This run uses the IHP SG13G2 PDK with a modified .lib file. The gates' delay, capacitance and power values were changed, so the results differ from those of the original IHP SG13G2. The other PDK files (.lef, .gds, wire RC) are unchanged.

$ cat config.mk
export PLATFORM = ihp-sg13g2
export DESIGN_NAME = serial_shifter_flat
export DESIGN_NICKNAME = d
export VERILOG_FILES = /design/src/rtl/serial_shifter_if.sv /design/src/rtl/serial_shifter.sv /design/src/flat_wrapper.sv
export SDC_FILE = /design/constraint.sdc
export NUM_CORES = 1
export LEC_CHECK = 0
export ABC_AREA = 1
export CORE_ASPECT_RATIO = 1.5
export CORE_MARGIN = 20
export CORE_UTILIZATION = 45
export DETAILED_ROUTE_END_ITERATION = 10
export DONT_BUFFER_PORTS = 1
export LIB_FILES = /design/modified/sg13g2_stdcell_typ_1p20V_25C.lib
export MAX_ROUTING_LAYER = Metal4
export SLEW_MARGIN = 20
export SYNTH_ARGS = -nofsm -noshare
export SYNTH_HDL_FRONTEND = slang
export SYNTH_SLANG_ARGS = --single-unit
export TNS_END_PERCENT = 10
$ cat constraint.sdc
create_clock -name clk -period 1.6 [get_ports clk]
set_clock_uncertainty 0.15 [all_clocks]
set_input_delay 0.32 -clock clk [delete_from_list [all_inputs] [get_ports clk]]
set_output_delay 0.32 -clock clk [all_outputs]
set_load 0.02 [all_outputs]
$ cat src/rtl/serial_shifter_if.sv
// Request/response bundle for serial_shifter: input handshake with operand and mode,
// output handshake with result.
interface serial_shifter_if #(
    parameter int unsigned WIDTH = 8
);
    localparam int unsigned SHW = $clog2(WIDTH);

    logic             in_valid;
    logic             in_ready;
    logic [WIDTH-1:0] din;
    logic [SHW-1:0]   shamt;
    logic             a_l;
    logic             l_r;
    logic             out_valid;
    logic             out_ready;
    logic [WIDTH-1:0] dout;

    modport master (
        output in_valid, din, shamt, a_l, l_r, out_ready,
        input  in_ready, out_valid, dout
    );

    modport slave (
        input  in_valid, din, shamt, a_l, l_r, out_ready,
        output in_ready, out_valid, dout
    );
endinterface

$ cat src/rtl/serial_shifter.sv
// Multi-cycle shifter: one bit position per clock, valid/ready on request and result.
// Mode encoding {a_l, l_r} matches the combinational barrel shifter.
module serial_shifter #(
    parameter int unsigned  WIDTH = 8,
    localparam int unsigned SHW   = $clog2(WIDTH)
) (
    input  logic              clk,
    input  logic              rst_n,
    serial_shifter_if.slave   bus,
    output logic              busy,
    output logic [7:0]        op_cnt
);

    typedef enum logic [1:0] {StIdle, StShift, StDone} state_e;

    state_e           state_q, state_d;
    logic [WIDTH-1:0] data_q, data_d;
    logic [WIDTH-1:0] dout_q, dout_d;
    logic [SHW-1:0]   cnt_q, cnt_d;
    logic [1:0]       mode_q, mode_d;  // {a_l, l_r}
    logic [7:0]       op_cnt_q, op_cnt_d;
    logic             in_ready_q, in_ready_d;
    logic [WIDTH-1:0] shifted;

    always_comb begin
        if (!mode_q[0]) begin
            shifted = {data_q[WIDTH-2:0], 1'b0};
        end else if (mode_q[1]) begin
            shifted = {1'b0, data_q[WIDTH-1:1]};
        end else begin
            shifted = {data_q[WIDTH-1], data_q[WIDTH-1:1]};
        end
    end

    always_comb begin
        state_d  = state_q;
        data_d   = data_q;
        dout_d   = dout_q;
        cnt_d    = cnt_q;
        mode_d   = mode_q;
        op_cnt_d = op_cnt_q;
        unique case (state_q)
            StIdle: begin
                if (bus.in_valid && in_ready_q) begin
                    data_d = bus.din;
                    cnt_d  = bus.shamt;
                    mode_d = {bus.a_l, bus.l_r};
                    if (bus.shamt == '0) begin
                        state_d = StDone;
                        dout_d  = bus.din;
                    end else begin
                        state_d = StShift;
                    end
                end
            end
            StShift: begin
                data_d = shifted;
                cnt_d  = cnt_q - SHW'(1);
                if (cnt_q == SHW'(1)) begin
                    state_d = StDone;
                    dout_d  = shifted;
                end
            end
            StDone: begin
                if (bus.out_ready) begin
                    state_d  = StIdle;
                    op_cnt_d = op_cnt_q + 8'd1;
                end
            end
            default: state_d = StIdle;
        endcase
        // Registered so in_ready stays low until the first edge after reset release.
        in_ready_d = (state_d == StIdle);
    end

    always_ff @(posedge clk or negedge rst_n) begin
        if (!rst_n) begin
            state_q    <= StIdle;
            data_q     <= '0;
            dout_q     <= '0;
            cnt_q      <= '0;
            mode_q     <= '0;
            op_cnt_q   <= '0;
            in_ready_q <= 1'b0;
        end else begin
            state_q    <= state_d;
            data_q     <= data_d;
            dout_q     <= dout_d;
            cnt_q      <= cnt_d;
            mode_q     <= mode_d;
            op_cnt_q   <= op_cnt_d;
            in_ready_q <= in_ready_d;
        end
    end

    assign bus.in_ready  = in_ready_q;
    assign bus.out_valid = (state_q == StDone);
    assign bus.dout      = dout_q;
    assign busy          = (state_q != StIdle);
    assign op_cnt        = op_cnt_q;

endmodule

$ cat src/flat_wrapper.sv
// flat-port wrapper written by rule: the top's interface ports become plain ports
module serial_shifter_flat 
#(
    parameter int unsigned  WIDTH = 8,
    localparam int unsigned SHW   = $clog2(WIDTH)
)
  (clk, rst_n, busy, op_cnt, bus_in_valid, bus_din, bus_shamt, bus_a_l, bus_l_r, bus_out_ready, bus_in_ready, bus_out_valid, bus_dout);
  serial_shifter_if #(.WIDTH(WIDTH)) bus_i ();
  input  logic clk;
  input  logic rst_n;
  output logic busy;
  output logic [7:0] op_cnt;
  input wire logic [$bits(bus_i.in_valid)-1:0] bus_in_valid;
  input wire logic [$bits(bus_i.din)-1:0] bus_din;
  input wire logic [$bits(bus_i.shamt)-1:0] bus_shamt;
  input wire logic [$bits(bus_i.a_l)-1:0] bus_a_l;
  input wire logic [$bits(bus_i.l_r)-1:0] bus_l_r;
  input wire logic [$bits(bus_i.out_ready)-1:0] bus_out_ready;
  output wire logic [$bits(bus_i.in_ready)-1:0] bus_in_ready;
  output wire logic [$bits(bus_i.out_valid)-1:0] bus_out_valid;
  output wire logic [$bits(bus_i.dout)-1:0] bus_dout;
  assign bus_i.in_valid = bus_in_valid;
  assign bus_i.din = bus_din;
  assign bus_i.shamt = bus_shamt;
  assign bus_i.a_l = bus_a_l;
  assign bus_i.l_r = bus_l_r;
  assign bus_i.out_ready = bus_out_ready;
  assign bus_in_ready = bus_i.in_ready;
  assign bus_out_valid = bus_i.out_valid;
  assign bus_dout = bus_i.dout;
  serial_shifter #(.WIDTH(WIDTH)) u_core (.clk(clk), .rst_n(rst_n), .bus(bus_i), .busy(busy), .op_cnt(op_cnt));
endmodule
$ cat ihp-sg13g2_excerpts/config.mk
# Excerpt of ihp-sg13g2/config.mk
# The design's config.mk overrides what is set with ?=.
export DONT_USE_CELLS += \
sg13g2_lgcp_1 \
sg13g2_sighold \
sg13g2_slgcp_1 \
sg13g2_dfrbp_2
export IO_PLACER_V ?= Metal2
export IO_PLACER_H ?= Metal3
export MIN_ROUTING_LAYER    ?= Metal2
export MAX_ROUTING_LAYER    ?= Metal5
$ cat ihp-sg13g2_excerpts/tech.lef
# Excerpt of ihp-sg13g2/lef/sg13g2_tech.lef
LAYER Metal1
  TYPE ROUTING ;
  DIRECTION HORIZONTAL ;
  PITCH 0.42 ;
  WIDTH 0.16 ;
END Metal1
LAYER Metal2
  TYPE ROUTING ;
  DIRECTION VERTICAL ;
  PITCH 0.48 ;
  WIDTH 0.20 ;
END Metal2
LAYER Metal3
  TYPE ROUTING ;
  DIRECTION HORIZONTAL ;
  PITCH 0.42 ;
  WIDTH 0.20 ;
END Metal3
LAYER Metal4
  TYPE ROUTING ;
  DIRECTION VERTICAL ;
  PITCH 0.48 ;
  WIDTH 0.20 ;
END Metal4
LAYER Metal5
  TYPE ROUTING ;
  DIRECTION HORIZONTAL ;
  PITCH 0.42 ;
  WIDTH 0.20 ;
END Metal5
# Excerpt of ihp-sg13g2/lef/sg13g2_stdcell.lef
SITE CoreSite
  CLASS CORE ;
  SIZE 0.48 BY 3.78 ;
END CoreSite
$ cat ihp-sg13g2_excerpts/setRC.tcl
# Excerpt of ihp-sg13g2/setRC.tcl
# kohm/um and pF/um, for estimates until the routed wires are extracted.
set_layer_rc -layer Metal2 -resistance 2.53519E-03 -capacitance 1.69121E-04
set_layer_rc -layer Metal3 -resistance 1.54329E-03 -capacitance 1.82832E-04
set_layer_rc -layer Metal4 -resistance 6.31424E-04 -capacitance 1.66454E-04
set_layer_rc -layer Metal5 -resistance 6.84051E-04 -capacitance 8.57431E-05
set_wire_rc -signal -resistance 2.07259E-03 -capacitance 1.73072E-04
set_wire_rc -clock -resistance 2.48603E-03 -capacitance 1.44812E-04
$ cat ihp-sg13g2_excerpts/modified/cells.lib
/* Modified .lib (not the original IHP SG13G2 values) */
/* An excerpt, not the whole library; the values are the modified ones that the flow read. Cells:
   for some kinds of gate, the type with the most instances after synthesis of run 1. It also covers
   part of the worst setup path after layout of run 1. Delay tables are given for some arcs of that
   path, cut to the rows and columns near its slews and loads. The other tables are samples, cut to
   their first index points. Other cells, attributes and tables are omitted. */
/* /design/modified/sg13g2_stdcell_typ_1p20V_25C.lib (modified) */
library (sg13g2_stdcell_typ_1p20V_25C) {
  delay_model : table_lookup;
  capacitive_load_unit (1,pf);
  leakage_power_unit : "1pW";
  time_unit : "1ns";
  voltage_unit : "1V";
  nom_voltage : 1.2;
  power_lut_template (POWER_7x7ds1) {
    variable_1 : input_transition_time;
    variable_2 : total_output_net_capacitance;
  }
  lu_table_template (TIMING_DELAY_7x7ds1) {
    variable_1 : input_net_transition;
    variable_2 : total_output_net_capacitance;
  }
  power_lut_template (passive_POWER_7x1ds1) {
    variable_1 : input_transition_time;
  }
  cell (sg13g2_a21oi_1) {
    area : 9.072;
    cell_leakage_power : 104.174;
    pin (Y) {
      direction : "output";
      function : "!((A1*A2)+B1)";
      timing () {
        related_pin : "A1";
        timing_sense : negative_unate;
        timing_type : combinational;
        cell_rise (TIMING_DELAY_7x7ds1) {
          index_1 ("0.0186, 0.0966, 0.174");
          index_2 ("0.001, 0.0234");
          values ( \
            "0.0469102, 0.178703", \
            "0.0726478, 0.211162", \
            "0.0867366, 0.238452" \
          );
        }
      }
    }
    pin (A1) {
      direction : "input";
      capacitance : 0.00325503;
    }
    pin (A2) {
      direction : "input";
      capacitance : 0.00329345;
    }
    pin (B1) {
      direction : "input";
      capacitance : 0.00310855;
    }
  }
  cell (sg13g2_buf_4) {
    area : 14.5152;
    cell_leakage_power : 256.389;
    pin (X) {
      direction : "output";
      function : "A";
    }
    pin (A) {
      direction : "input";
      capacitance : 0.00425747;
    }
  }
  cell (sg13g2_buf_8) {
    area : 23.5872;
    pin (X) {
      direction : "output";
      function : "A";
      timing () {
        related_pin : "A";
        timing_sense : positive_unate;
        timing_type : combinational;
        cell_fall (TIMING_DELAY_7x7ds1) {
          index_1 ("0.0186, 0.0966");
          index_2 ("0.001, 0.1872, 0.312");
          values ( \
            "0.104648, 0.213449, 0.272741", \
            "0.166329, 0.277139, 0.33653" \
          );
        }
      }
    }
    pin (A) {
      direction : "input";
      capacitance : 0.00985065;
    }
  }
  cell (sg13g2_dfrbpq_1) {
    area : 48.9888;
    cell_leakage_power : 275.679;
    pin (Q) {
      direction : "output";
      function : "IQ";
    }
    pin (CLK) {
      direction : "input";
      capacitance : 0.00276968;
      internal_power () {
        rise_power (passive_POWER_7x1ds1) {
          index_1 ("0.0186, 0.0966, 0.174");
          values ( \
            "0.0175644, 0.0169502, 0.0169922" \
          );
        }
      }
    }
    pin (D) {
      direction : "input";
      capacitance : 0.00141962;
    }
    pin (RESET_B) {
      direction : "input";
      capacitance : 0.00508666;
    }
    ff (IQ,IQN) {
      clear : "RESET_B'";
      clocked_on : "CLK";
      next_state : "D";
    }
  }
  cell (sg13g2_dfrbpq_2) {
    area : 50.8032;
    pin (Q) {
      direction : "output";
      function : "IQ";
      timing () {
        related_pin : "CLK";
        timing_sense : non_unate;
        timing_type : rising_edge;
        cell_fall (TIMING_DELAY_7x7ds1) {
          index_1 ("0.0186, 0.0966");
          index_2 ("0.001, 0.0468");
          values ( \
            "0.285221, 0.391879", \
            "0.349478, 0.456013" \
          );
        }
      }
    }
    pin (CLK) {
      direction : "input";
      capacitance : 0.00277906;
    }
    pin (D) {
      direction : "input";
      capacitance : 0.00142328;
    }
    pin (RESET_B) {
      direction : "input";
      capacitance : 0.00513072;
    }
    ff (IQ,IQN) {
      clear : "RESET_B'";
      clocked_on : "CLK";
      next_state : "D";
    }
  }
  cell (sg13g2_inv_1) {
    area : 5.4432;
    cell_leakage_power : 44.7323;
    pin (Y) {
      direction : "output";
      function : "!(A)";
    }
    pin (A) {
      direction : "input";
      capacitance : 0.00252336;
    }
  }
  cell (sg13g2_inv_2) {
    area : 7.2576;
    pin (Y) {
      direction : "output";
      function : "!(A)";
      timing () {
        related_pin : "A";
        timing_sense : negative_unate;
        timing_type : combinational;
        cell_rise (TIMING_DELAY_7x7ds1) {
          index_1 ("0.0186, 0.0966");
          index_2 ("0.001, 0.0468");
          values ( \
            "0.0205641, 0.0969474", \
            "0.038713, 0.145723" \
          );
        }
      }
    }
    pin (A) {
      direction : "input";
      capacitance : 0.00499389;
    }
  }
  cell (sg13g2_mux2_1) {
    area : 18.144;
    cell_leakage_power : 105.926;
    pin (X) {
      direction : "output";
      function : "(!S*A0)+(S*A1)";
      timing () {
        related_pin : "A0";
        timing_sense : positive_unate;
        timing_type : combinational;
        cell_rise (TIMING_DELAY_7x7ds1) {
          index_1 ("0.0186, 0.0966, 0.174");
          index_2 ("0.001, 0.0234");
          values ( \
            "0.0987584, 0.187037", \
            "0.143152, 0.231846", \
            "0.173361, 0.263172" \
          );
        }
      }
    }
    pin (A0) {
      direction : "input";
      capacitance : 0.00239127;
    }
    pin (A1) {
      direction : "input";
      capacitance : 0.00248076;
    }
    pin (S) {
      direction : "input";
      capacitance : 0.00434327;
    }
  }
  cell (sg13g2_nand2_1) {
    area : 7.2576;
    cell_leakage_power : 64.9965;
    pin (Y) {
      direction : "output";
      function : "!(A*B)";
      internal_power () {
        related_pin : "B";
        rise_power (POWER_7x7ds1) {
          index_1 ("0.0186, 0.0966, 0.174");
          index_2 ("0.001, 0.0234, 0.039");
          values ( \
            "0.00372121, 0.00400267, 0.00395558", \
            "0.00343019, 0.00374298, 0.00375289", \
            "0.00365213, 0.00362534, 0.00369613" \
          );
        }
      }
    }
    pin (A) {
      direction : "input";
      capacitance : 0.00236646;
    }
    pin (B) {
      direction : "input";
      capacitance : 0.00244206;
    }
  }
  cell (sg13g2_nand2_2) {
    area : 10.8864;
    pin (Y) {
      direction : "output";
      function : "!(A*B)";
      timing () {
        related_pin : "A";
        timing_sense : negative_unate;
        timing_type : combinational;
        cell_fall (TIMING_DELAY_7x7ds1) {
          index_1 ("0.0186, 0.0966, 0.174");
          index_2 ("0.001, 0.0468");
          values ( \
            "0.0288694, 0.133626", \
            "0.0506108, 0.17668", \
            "0.0628778, 0.214077" \
          );
        }
      }
    }
    pin (A) {
      direction : "input";
      capacitance : 0.00458513;
    }
    pin (B) {
      direction : "input";
      capacitance : 0.00468477;
    }
  }
  cell (sg13g2_nor2_1) {
    area : 7.2576;
    cell_leakage_power : 76.2896;
    pin (Y) {
      direction : "output";
      function : "!(A+B)";
      timing () {
        related_pin : "A";
        timing_sense : negative_unate;
        timing_type : combinational;
        cell_rise (TIMING_DELAY_7x7ds1) {
          index_1 ("0.0186, 0.0966");
          index_2 ("0.001, 0.0234, 0.039");
          values ( \
            "0.04027, 0.166, 0.252188", \
            "0.0629862, 0.195878, 0.282356" \
          );
        }
      }
      internal_power () {
        related_pin : "B";
        rise_power (POWER_7x7ds1) {
          index_1 ("0.0186, 0.0966");
          index_2 ("0.001, 0.0234");
          values ( \
            "0.00311319, 0.00369548", \
            "0.00299693, 0.00334247" \
          );
        }
      }
    }
    pin (A) {
      direction : "input";
      capacitance : 0.00328393;
    }
    pin (B) {
      direction : "input";
      capacitance : 0.00315258;
    }
  }
  cell (sg13g2_o21ai_1) {
    area : 9.072;
    cell_leakage_power : 54.4552;
    pin (Y) {
      direction : "output";
      function : "!((A1+A2)*B1)";
      timing () {
        related_pin : "A1";
        timing_sense : negative_unate;
        timing_type : combinational;
        cell_rise (TIMING_DELAY_7x7ds1) {
          index_1 ("0.0186, 0.0966");
          index_2 ("0.001, 0.0234, 0.039");
          values ( \
            "0.0735256, 0.24599, 0.364082", \
            "0.104883, 0.281635, 0.400039" \
          );
        }
      }
    }
    pin (A1) {
      direction : "input";
      capacitance : 0.00266352;
    }
    pin (A2) {
      direction : "input";
      capacitance : 0.00263907;
    }
    pin (B1) {
      direction : "input";
      capacitance : 0.00253561;
    }
  }
  cell (sg13g2_xnor2_1) {
    area : 14.5152;
    cell_leakage_power : 179.186;
    pin (Y) {
      direction : "output";
      function : "!(A^B)";
      timing () {
        related_pin : "A";
        timing_sense : non_unate;
        timing_type : combinational;
        cell_rise (TIMING_DELAY_7x7ds1) {
          index_1 ("0.0186, 0.0966, 0.174");
          index_2 ("0.001, 0.0234, 0.039");
          values ( \
            "0.0951932, 0.326226, 0.483607", \
            "0.143391, 0.38252, 0.540538", \
            "0.173333, 0.431142, 0.590525" \
          );
        }
      }
    }
    pin (A) {
      direction : "input";
      capacitance : 0.0059591;
    }
    pin (B) {
      direction : "input";
      capacitance : 0.00539361;
    }
  }
}
The following results are with the modified .lib, not the original.
==> After elaboration in Yosys (flattened, before gate mapping) <==
Index checks and enable logic that the tools add are counted.
{ "word_totals": {"ff_bits": 32, "input_bits": 17, "output_inout_bits": 19, "word_cells": 40} }
{ "op_classes": {"n_addsub": 2, "n_eq_ne": 6, "n_mux": 15, "reduce_logical": 10} }
{ "op_table": {"columns": ["cell", "count"], "rows": [
  ["$mux 8", 6],
  ["$pmux 8 s2", 2],
  ["$add 8x1->8 const B", 1],
  ["$mux 2", 4],
  ["$ne 2x1->1 const B", 3],
  ["$pmux 2 s3", 1],
  ["$pmux 3 s2", 1],
  ["$reduce_and 2->1", 3],
  ["$logic_not 2->1", 2],
  ["$reduce_and 4->1", 1],
  ["$reduce_bool 2->1", 2],
  ["$eq 3x1->1 const B", 1],
  ["$logic_not 3->1", 1],
  ["$mux 3", 1],
  ["$sub 3x1->3 const B", 1],
  ["$eq 2x1->1 const B", 1],
  ["$eq 2x2->1 const B", 1],
  ["$logic_and 1x1->1", 1]
]} }

==> Logic depth before layout (Yosys ltp) <==
Gate-level depths: netlist of run 1.
{ "logic_depth": {"ltp_word": 5, "mapped_depth": 8, "depth_no_buf": 8} }

==> Worst setup path after synthesis of run 1 <==
OpenSTA, ideal clock, no wires.
{ "synth_timing": {"kind": "register -> register", "start": "register u_core.in_ready_q, in the netlist u_core.bus.in_ready", "end": "register u_core.data_q[6]", "setup_time_ns": 0.222, "arrival_time_ns": 0.972, "required_time_ns": 1.228, "path_slack_ns": 0.256, "path_stages_with_launch": 8, "n_path_buf": 1, "synth_period_minus_slack_ns": 1.344, "path_cell_list": "dfrbpq_1 -> nand2_1 -> nor2_1 -> nor2_1 -> inv_2 -> buf_4 -> nand2_1 -> o21ai_1"} }
{ "synth_via": {"elab_chain_len": 3} }
{ "synth_lines": {"columns": ["item", "line", "rtl"], "rows": [
  ["start: declaration", "serial_shifter.sv:22", "logic in_ready_q, in_ready_d;"],
  ["start signal: assignment", "serial_shifter.sv:92", "in_ready_q <= in_ready_d;"],
  ["$logic_and 1x1->1", "serial_shifter.sv:44", "if (bus.in_valid && in_ready_q) begin"],
  ["$ne 2x1->1 (no source line)", null, null],
  ["$reduce_and 2->1 (no source line)", null, null],
  ["end signal: assignment", "serial_shifter.sv:87", "data_q <= data_d;"],
  ["end: declaration", "serial_shifter.sv:17", "logic [WIDTH-1:0] data_q, data_d;"]
]} }
No other way between the ends.
A chain may end at the register's enable or synchronous reset.

==> Worst setup path after layout of run 1 <==
{ "layout_timing": {"start": "register u_core.state_q[1]", "end": "output busy"} }
{ "layout_via": {"elab_chain_len": 1} }
{ "layout_lines": {"columns": ["item", "line", "rtl"], "rows": [
  ["start: declaration", "serial_shifter.sv:16", "state_e state_q, state_d;"],
  ["start signal: assignment", "serial_shifter.sv:78", "state_q <= StIdle;"],
  ["start signal: assignment", "serial_shifter.sv:86", "state_q <= state_d;"],
  ["$reduce_bool 2->1", "serial_shifter.sv:99", "assign busy = (state_q != StIdle);"],
  ["end: declaration", "flat_wrapper.sv:11", "output logic busy;"]
]} }
No other way between the ends.

==> The excerpt's cells in the synthesized netlist of run 1 <==
{ "synth_cell_usage": {"columns": ["cell_type", "count", "area_um2"], "rows": [
  ["nand2_1", 38, 275.8],
  ["nor2_1", 38, 275.8],
  ["dfrbpq_1", 32, 1567.6],
  ["inv_1", 17, 92.5],
  ["a21oi_1", 14, 127.0],
  ["o21ai_1", 11, 99.8],
  ["nand2_2", 4, 43.5],
  ["inv_2", 4, 29.0],
  ["buf_4", 3, 43.5],
  ["buf_8", 1, 23.6],
  ["mux2_1", 1, 18.1],
  ["xnor2_1", 1, 14.5],
  ["other types (10)", 34, 335.7],
  ["total", 198, 2946.6]
]} }

==> Worst setup path after layout of run 1, arc by arc <==
With extracted wires. A load is pins plus wire; the timer also models wire resistance, so a delay can differ from the table's value at that load.
{ "layout_path_start": {"kind": "register -> output", "launch_clk_at_ns": 0.4146} }
{ "layout_path_arcs": {"columns": ["cell_type", "pins", "edges", "input_wire_delay_ns", "in_slew_ns", "output_load_pF", "cell_delay_ns"], "rows": [
  ["dfrbpq_2", "CLK -> Q", "rise -> fall", 0.0000, 0.0681, 0.0242, 0.3799],
  ["inv_2", "A -> Y", "fall -> rise", 0.0002, 0.0847, 0.0085, 0.0528],
  ["nand2_2", "A -> Y", "rise -> fall", 0.0000, 0.0410, 0.0228, 0.0877],
  ["buf_8", "A -> X", "fall -> fall", 0.0002, 0.0829, 0.0237, 0.1689]
]} }
{ "layout_capture": {"arrival_time_ns": 1.1047, "required_time_ns": 1.1300, "path_slack_ns": 0.0253} }

The following results are with the modified .lib, not the original.
==> results of run 1 <==
[synth_stat cells]
master    count  area (um2)
nand2_2       4       43.55
nor2_1       38       275.8
nor2b_1       5       45.36
buf_2         1       9.072
buf_4         3       43.55
xor2_1        1       14.52
inv_4         2       21.77
nand2b_1      3       27.22
nand2_1      38       275.8
o21ai_1      11       99.79
nor2_2        2       21.77
nand3b_1      3       38.10
a21o_1        1       12.70
inv_1        17       92.53
buf_8         1       23.59
dfrbpq_1     32        1568
nor3_1        4       36.29
mux2_1        1       18.14
a21oi_1      14       127.0
nand3_1      12       108.9
xnor2_1       1       14.52
inv_2         4       29.03
[power groups by stage]
stage,sequential (mW),combinational [mW],clock [mW]
4_1_cts,2.71,1.21,0.500
5_1_grt,2.73,1.40,0.530
6_report,2.70,1.27,0.488
3_5_place_dp,2.74,1.17,0
3_3_place_gp,2.73,1.15,0
2_1_floorplan,2.72,0.926,0
[worst max-delay path: stages, from the launching register on]
cell	delay (ps)
dfrbpq_2	380
inv_2	50
nand2_2	90
buf_8	170
[metal layers]
metal	wire [um]	up-vias	GRT usage [%]
Metal2	3146	608	15.46
Metal3	2174	33	7.667
Metal4	145	0	0
Metal1	-	724	-
Metal5	0	-	-
[stage by stage]
step | hold slack, ps | instance area [um2] | setup TNS, ps
after global routing | -117.5 | 3400 | -50.64
after floorplan | 279.8 | 2947 | 0
after CTS | -88.97 | 3351 | 0
after detailed placement | 300.0 | 3005 | 0
final | -85.49 | 3400 | 0
after global placement | 302.7 | 3005 | 0
[cell type report]
class	instances	area [um2]	area share [%]
inverter	23	143.3	4.216
sequential	32	1569	46.16
timing repair buffer	32	397.4	11.69
clock buffer	9	130.6	3.842
multi-input combinational	138	1159	34.10
[flip-flops by register name, summed over array words and instances (netlist names)]
| signal | cells |
|---|---|
| u_core.bus.dout | 8 |
| u_core.data_q | 8 |
| u_core.op_cnt | 8 |
| u_core.cnt_q | 3 |
| u_core.mode_q | 2 |
| u_core.state_q | 2 |
| u_core.bus.in_ready | 1 |
[kinds of logic (layout without fill, tap and decap cells)]
| family | after synthesis | count (layout) |
|---|---|---|
| simple gates | 109 | 109 |
| flops | 32 | 32 |
| mux | 1 | 1 |
| buf+inv | 28 | 64 |
| compound gates | 26 | 26 |
| xor+xnor | 2 | 2 |
[path summary, 6_finish.rpt]
kind | slack, ps | cells past startpoint | from | endpoint
min in group clk | 10 | 4 | bus_din[7] | u_core.data_q[7]
worst max-delay path | 30 | 3 | u_core.state_q[1] | busy
worst max register to register | 90 | 5 | u_core.state_q[1] | u_core.mode_q[1]
worst min-delay path | -90 | 0 | rst_n | u_core.bus.dout[6]
max in group asynchronous | 1340 | 0 | rst_n | u_core.mode_q[0]
worst min register to register | 330 | 2 | u_core.data_q[0] | u_core.data_q[0]
[what timing repair did]
action / 4_1_cts / 5_1_grt
hold endpoints to repair: 49 / 33
gates cloned: 0 / 0
gates resized for setup: 2 / 3
setup buffers: 0 / 2
setup endpoints to repair: 1 / 6
pin swaps: 0 / 2
hold buffers: 13 / 1
==> flow_summary.json, run 1 <==
{
  "worst_pin_slew_ps": 268.1,
  "overflow": 0,
  "cts_tree": "built",
  "portBuffers": 0,
  "place_ws_ps": 98.64,
  "setup_ws_ps": 25.26,
  "start_kind": "register",
  "utilization_pct": 54.72,
  "place.detailed.hpwl_um": 4246,
  "final_cell_mix": "nor2_1, nand2_1, dfrbpq_1",
  "cts_inserted_buffers": 9,
  "period_needed_ps": 1575,
  "p_int_mw": 3.470,
  "initial_utilization_pct": 47.42,
  "drt_iter0_markers": 67,
  "htree_levels": 3,
  "netlist_area_mm2": 0.002947,
  "clkPwrFrac_pct": 10.9,
  "timing.slew.headroom_pct": 89.31,
  "crit_path_max_fanout": 5,
  "required_ps": 1130,
  "cap_violations": 0,
  "dp.cells": 209,
  "clk_latency_ps": 420,
  "p_leak_nw": 109.2,
  "nWellTaps": 0,
  "synthDistinctLibCells": 22,
  "rows": 25,
  "crit_path_end_kind": "output port",
  "swShare_pct": 22.18,
  "area_growth_pct": 15.39,
  "finalSetupViolations": 0,
  "power_mw": 4.459,
  "yosys-mux-area-fraction_pct": 0.6158,
  "antenna_found_initial": 0,
  "violations": "negative hold slack",
  "ir_drop_v": 0.01031,
  "n_antenna_cell": 0,
  "synthXorXnorAreaFrac_pct": 0.9852,
  "wl_per_cell_um": 23.36,
  "drv_fanout": 0,
  "yosysWarnings": 1,
  "ant_nets": 0,
  "grt_max_degree": 33,
  "gp_congestion": 0.6510,
  "die_y_um": 139.1,
  "pwr-share-seq_pct": 60.6,
  "cp.arrival_ps": 1100,
  "grt_pass1_wl_um": 8647,
  "synth.ff_latch_count": 32,
  "p_comb_share_pct": 28.5,
  "fin_crit_sh_pct": 98.42,
  "ios": 36,
  "fillers": 360,
  "hold_slack_ps": -85.49,
  "synth-compound-area-share_pct": 8.128,
  "drtPass1Iterations": 4,
  "vias_per_cell": 5.833,
  "stdcell_count": 234,
  "critical_path_class": "reg -> out",
  "worst_hold_path_type": "in -> async",
  "cts_buffer_depth": 2,
  "synthesis.nets": 215,
  "clk_pin_slew_ps": 70,
  "drc": 0,
  "synth_comb_area_leader": "simple AND/OR/NAND/NOR gates",
  "grt_pass1_vias": 1381,
  "numClockSinks": 32,
  "final_nets": 253,
  "final_layout_size_suffix_gt1_share_pct": 11.54,
  "rsz0062_at_grt": "yes",
  "vias": 1365,
  "synthSimpleGateAreaFrac_pct": 29.62,
  "maxSlewViolCount": 0,
  "hold_violations": 32,
  "fmax_ghz": 0.6350,
  "syn_area_per_cell_um2": 14.88,
  "power.switching_uw": 988.9,
  "track_usage_pct": 7.705,
  "dieArea_mm2": 0.01475,
  "cts_root_buf": "buf_4",
  "ys_seq_area_share_pct": 53.20,
  "die_x_um": 106.1,
  "synthCells": 198,
  "core_mm2": 0.006214,
  "outcome": "finished with violations",
  "power_density_mw_per_mm2": 1311,
  "drt-total-wl_um": 5466
}
(Power assumes the default switching activity.)
==> run 2: changes to the inputs <==
==> constraint.sdc (replaced) <==
create_clock -name clk -period 1.6 [get_ports clk]
set_clock_uncertainty 0.15 [all_clocks]
set_input_delay 0.08 -clock clk [delete_from_list [all_inputs] [get_ports clk]]
set_output_delay 0.08 -clock clk [all_outputs]
set_load 0.02 [all_outputs]
The following results are with the modified .lib, not the original.
==> flow_summary.json, run 2 (synthesis results as in run 1) <==
{
  "cp_num_buf_inv": 2,
  "ios": 36,
  "clk_pin_slew_ps": 70,
  "start_kind": "register",
  "critPathSlowestCell": "dfrbpq_2",
  "finalSetupViolations": 0,
  "wl_per_cell_um": 23.10,
  "hold_violations": 32,
  "final_layout_size_suffix_gt1_share_pct": 10.21,
  "cts_hold_buf": 15,
  "cts_inserted_buffers": 9,
  "vias_per_cell": 5.770,
  "critPathTopFamily": "flip-flops",
  "vias": 1356,
  "cts_root_buf": "buf_4",
  "multi_input_area_mm2": 0.001159,
  "ir_drop_v": 0.008489,
  "drt_iter0_markers": 60,
  "area_growth_pct": 15.27,
  "die_x_um": 106.1,
  "hold_slack_ps": -323.7,
  "path_depth": 5,
  "portBuffers": 0,
  "drv_fanout": 0,
  "fin_crit_sh_pct": 93.60,
  "drtPass1Iterations": 4,
  "fin_area_mm2": 0.003397,
  "antenna_found_initial": 0,
  "dp.cells": 209,
  "cp.arrival_ps": 1560,
  "period_needed_ps": 1498,
  "cts_buffer_depth": 2,
  "critical_path_class": "reg -> reg",
  "maxSlewViolCount": 0,
  "dieArea_mm2": 0.01475,
  "n_antenna_cell": 0,
  "violations": "negative hold slack",
  "clk_latency_ps": 420,
  "timing.slew.headroom_pct": 89.33,
  "fillers": 355,
  "final_nets": 254,
  "core_mm2": 0.006214,
  "required_ps": 1660,
  "ant_nets": 0,
  "rows": 25,
  "fmax_ghz": 0.6677,
  "p_leak_nw": 109.6,
  "overflow": 0,
  "seqCellArea_mm2": 0.001569,
  "nWellTaps": 0,
  "placed_area_mm2": 0.003005,
  "worst_pin_slew_ps": 267.5,
  "max_stage_delay_ps": 380,
  "stdcell_count": 235,
  "drc": 0,
  "rsz0062_at_grt": "yes",
  "place.detailed.hpwl_um": 4246,
  "reg2regPathDepth": 5,
  "outcome": "finished with violations",
  "final_cell_mix": "nor2_1, nand2_1, dfrbpq_1",
  "drt-total-wl_um": 5428,
  "numClockSinks": 32,
  "crit_path_end_kind": "register",
  "path_cells": "inv_2 -> nand2_2 -> nor2_2 -> buf_1 -> mux2_1",
  "initial_utilization_pct": 47.42,
  "cts_tree": "built",
  "die_y_um": 139.1,
  "grt_max_degree": 33,
  "htree_levels": 3,
  "gp_congestion": 0.6510,
  "crit_path_max_fanout": 5,
  "worst_hold_path_type": "in -> async",
  "track_usage_pct": 7.685,
  "cap_violations": 0,
  "grt_pass1_wl_um": 8654,
  "grt_pass1_vias": 1379,
  "power_density_mw_per_mm2": 1298
}
## run 2: routing by layer
metal   vias to the layer above  routed length [um]  track usage [%]
Metal3                       30                2165            7.667
Metal4                        0                 135                0
Metal5                        -                   0                -
Metal1                      726                   -                -
Metal2                      600                3128            15.39
## run 2: path summary, 6_finish.rpt
path	startpoint	to	slack, ps
worst max-delay path	u_core.state_q[1]	u_core.mode_q[1]	100
worst min-delay path	rst_n	u_core.data_q[4]	-320
worst max register to register	u_core.state_q[1]	u_core.mode_q[1]	100
worst min register to register	u_core.data_q[0]	u_core.data_q[0]	330
max in group asynchronous	rst_n	u_core.data_q[0]	1580
min in group clk	bus_l_r	u_core.mode_q[0]	270
## run 2: per-stage QoR
stage               util (%)  setup slack [ps]  power, mW  TNS, ps
detailed placement     48.35             98.64      3.917        0
global route           54.66            -2.104      4.620   -2.104
finish                 54.66             102.4      4.409        0
global placement       48.35             136.9      3.887        0
CTS                    54.39             54.68      4.422        0
floorplan                  -             255.9      3.646        0
## run 2: worst reg2reg max path: stages (launching register included)
cell and delay (ps):
dfrbpq_2 380, inv_2 60, nand2_2 80, nor2_2 120, buf_1 260, mux2_1 260
## run 2: area by class of cell
type	count	area share (%)
Sequential cell	32	46.21
Timing Repair Buffer	33	11.59
Clock buffer	9	3.846
Inverter	23	4.220
Multi-Input combinational cell	138	34.13
## run 2: power by group
group / switching [mW] / internal [mW] / total [mW]
clock network: 0.181 / 0.308 / 0.489
registers: 0.203 / 2.50 / 2.70
logic: 0.602 / 0.618 / 1.22
total: 0.985 / 3.42 / 4.41
## run 2: what timing repair did
item | 4_1_cts | 5_1_grt
endpoints found under the setup margin | 0 | 12
hold endpoints to repair | 64 | 32
setup buffers | 0 | 2
resized for setup | 0 | 1
==> run 3: changes to the inputs <==
--- a/config.mk
+++ b/config.mk
@@ -9,6 +9,7 @@
 export CORE_ASPECT_RATIO = 1.5
 export CORE_MARGIN = 20
 export CORE_UTILIZATION = 45
+export CTS_BUF_LIST = sg13g2_buf_16
 export DETAILED_ROUTE_END_ITERATION = 10
 export DONT_BUFFER_PORTS = 1
 export LIB_FILES = /design/modified/sg13g2_stdcell_typ_1p20V_25C.lib
The following results are with the modified .lib, not the original.
==> flow_summary.json, run 3 (synthesis results as in run 1) <==
{
  "crit_path_end_kind": "register",
  "cts_root_buf": "buf_16",
  "required_ps": 1550,
  "drv_fanout": 0,
  "wl_per_cell_um": 23.65,
  "grt_pass1_wl_um": 8755,
  "ir_drop_v": 0.01515,
  "startpoint": "bus_shamt[2]",
  "core_mm2": 0.006214,
  "rows": 25,
  "timing.slew.headroom_pct": 89.09,
  "track_usage_pct": 7.695,
  "gp_congestion": 0.6510,
  "cts_inserted_buffers": 9,
  "htree_levels": 3,
  "die_x_um": 106.1,
  "tns_ps": 0,
  "dieArea_mm2": 0.01475,
  "hold_slack_ps": -207.9,
  "reg2regPathDepth": 7,
  "cts_tree": "built",
  "clkPwrFrac_pct": 27.8,
  "portBuffers": 0,
  "antenna_found_initial": 0,
  "finalSetupViolations": 0,
  "grt_pass1_vias": 1389,
  "grt_max_degree": 33,
  "violations": "negative hold slack",
  "numClockSinks": 32,
  "p_int_mw": 4.356,
  "area_growth_pct": 24.75,
  "power_density_mw_per_mm2": 1487,
  "n_antenna_cell": 0,
  "dp.cells": 209,
  "critical_path_class": "in -> reg",
  "cts_buffer_depth": 2,
  "die_y_um": 139.1,
  "period_needed_ps": 1503,
  "overflow": 0,
  "fin_area_mm2": 0.003676,
  "cts_hold_buf": 15,
  "drt_iter0_markers": 74,
  "hold_violations": 32,
  "final_nets": 254,
  "clk_latency_ps": 300,
  "fmax_ghz": 0.6654,
  "start_kind": "input pin",
  "vias": 1384,
  "pwr-share-seq_pct": 49.7,
  "p_leak_nw": 108.5,
  "swShare_pct": 20.31,
  "drt-total-wl_um": 5557,
  "clk_pin_slew_ps": 40,
  "reg2reg_from": "u_core.state_q[0]",
  "final_layout_size_suffix_gt1_share_pct": 10.64,
  "final_cell_mix": "nor2_1, nand2_1, dfrbpq_1",
  "maxSlewViolCount": 0,
  "placed_area_mm2": 0.003005,
  "outcome": "finished with violations",
  "ant_nets": 0,
  "utilization_pct": 59.15,
  "worst_hold_path_type": "in -> async",
  "power.switching_mw": 1.110,
  "ios": 36,
  "power_mw": 5.466,
  "fin_crit_sh_pct": 93.93,
  "drc": 0,
  "drtPass1Iterations": 4,
  "vias_per_cell": 5.889,
  "crit_path_max_fanout": 5,
  "place.detailed.hpwl_um": 4246,
  "initial_utilization_pct": 47.42,
  "stdcell_count": 235,
  "cp.arrival_ps": 1450,
  "cap_violations": 0,
  "p_comb_share_pct": 22.5,
  "worst_pin_slew_ps": 273.6,
  "nWellTaps": 0
}
## run 3: cell count changes in the layout (fill, tap and decap cells not counted)
cell	previous run	this run
buf_1	16	15
buf_16	0	9
buf_2	1	2
buf_4	9	0
## run 3: critical path, cell delays in order
cell           delay (ps)
dlygate4sd3_1         640
nor2_1                 80
nand2b_1              120
nand2b_1              150
buf_2                 220
nand3_1               110
nand2_1                50
## run 3: layout make-up
class | instances | area, um2
Timing Repair Buffer | 33 | 395.5
Clock buffer | 9 | 408.2
Sequential cell | 32 | 1569
Inverter | 23 | 143.3
Fill cell | 327 | 2538
Multi-Input combinational cell | 138 | 1159
## run 3: final timing paths
check	to	slack, ps
setup / recovery	u_core.bus.dout[5]	100
hold / removal	u_core.op_cnt[4]	-210
setup reg to reg	u_core.data_q[2]	110
hold reg to reg	u_core.data_q[0]	310
min in group clk	u_core.data_q[0]	310
max in group asynchronous	u_core.data_q[0]	1460
## run 3: timing repair
action,in CTS,in global routing
hold endpoints to repair,61,32
gates resized for setup,0,2
setup buffers,0,2
setup endpoints to repair,0,9
## run 3: stage by stage
step                      setup WS (ps)  hold WS, ps
after floorplan                   255.9        60.26
after CTS                         77.65       -209.2
final                             97.14       -207.9
after detailed placement          98.64        68.57
after global routing             -9.003       -217.6
after global placement            136.9        67.75
## run 3: layer usage
metal	track usage [%]	wire length, um	vias up	share of wire [%]
Metal1	-	-	726	-
Metal4	0	82	0	1.5
Metal5	-	0	-	0
Metal3	7.541	2183	21	39
Metal2	15.59	3291	637	59
## run 3: power by group through the flow
stage               clock [mW]  sequential (mW)  combinational (mW)
finish                    1.52             2.72                1.23
global route              1.56             2.75                1.36
CTS                       1.53             2.72                1.22
detailed placement           0             2.74                1.17
global placement             0             2.73                1.15
floorplan                    0             2.72               0.926
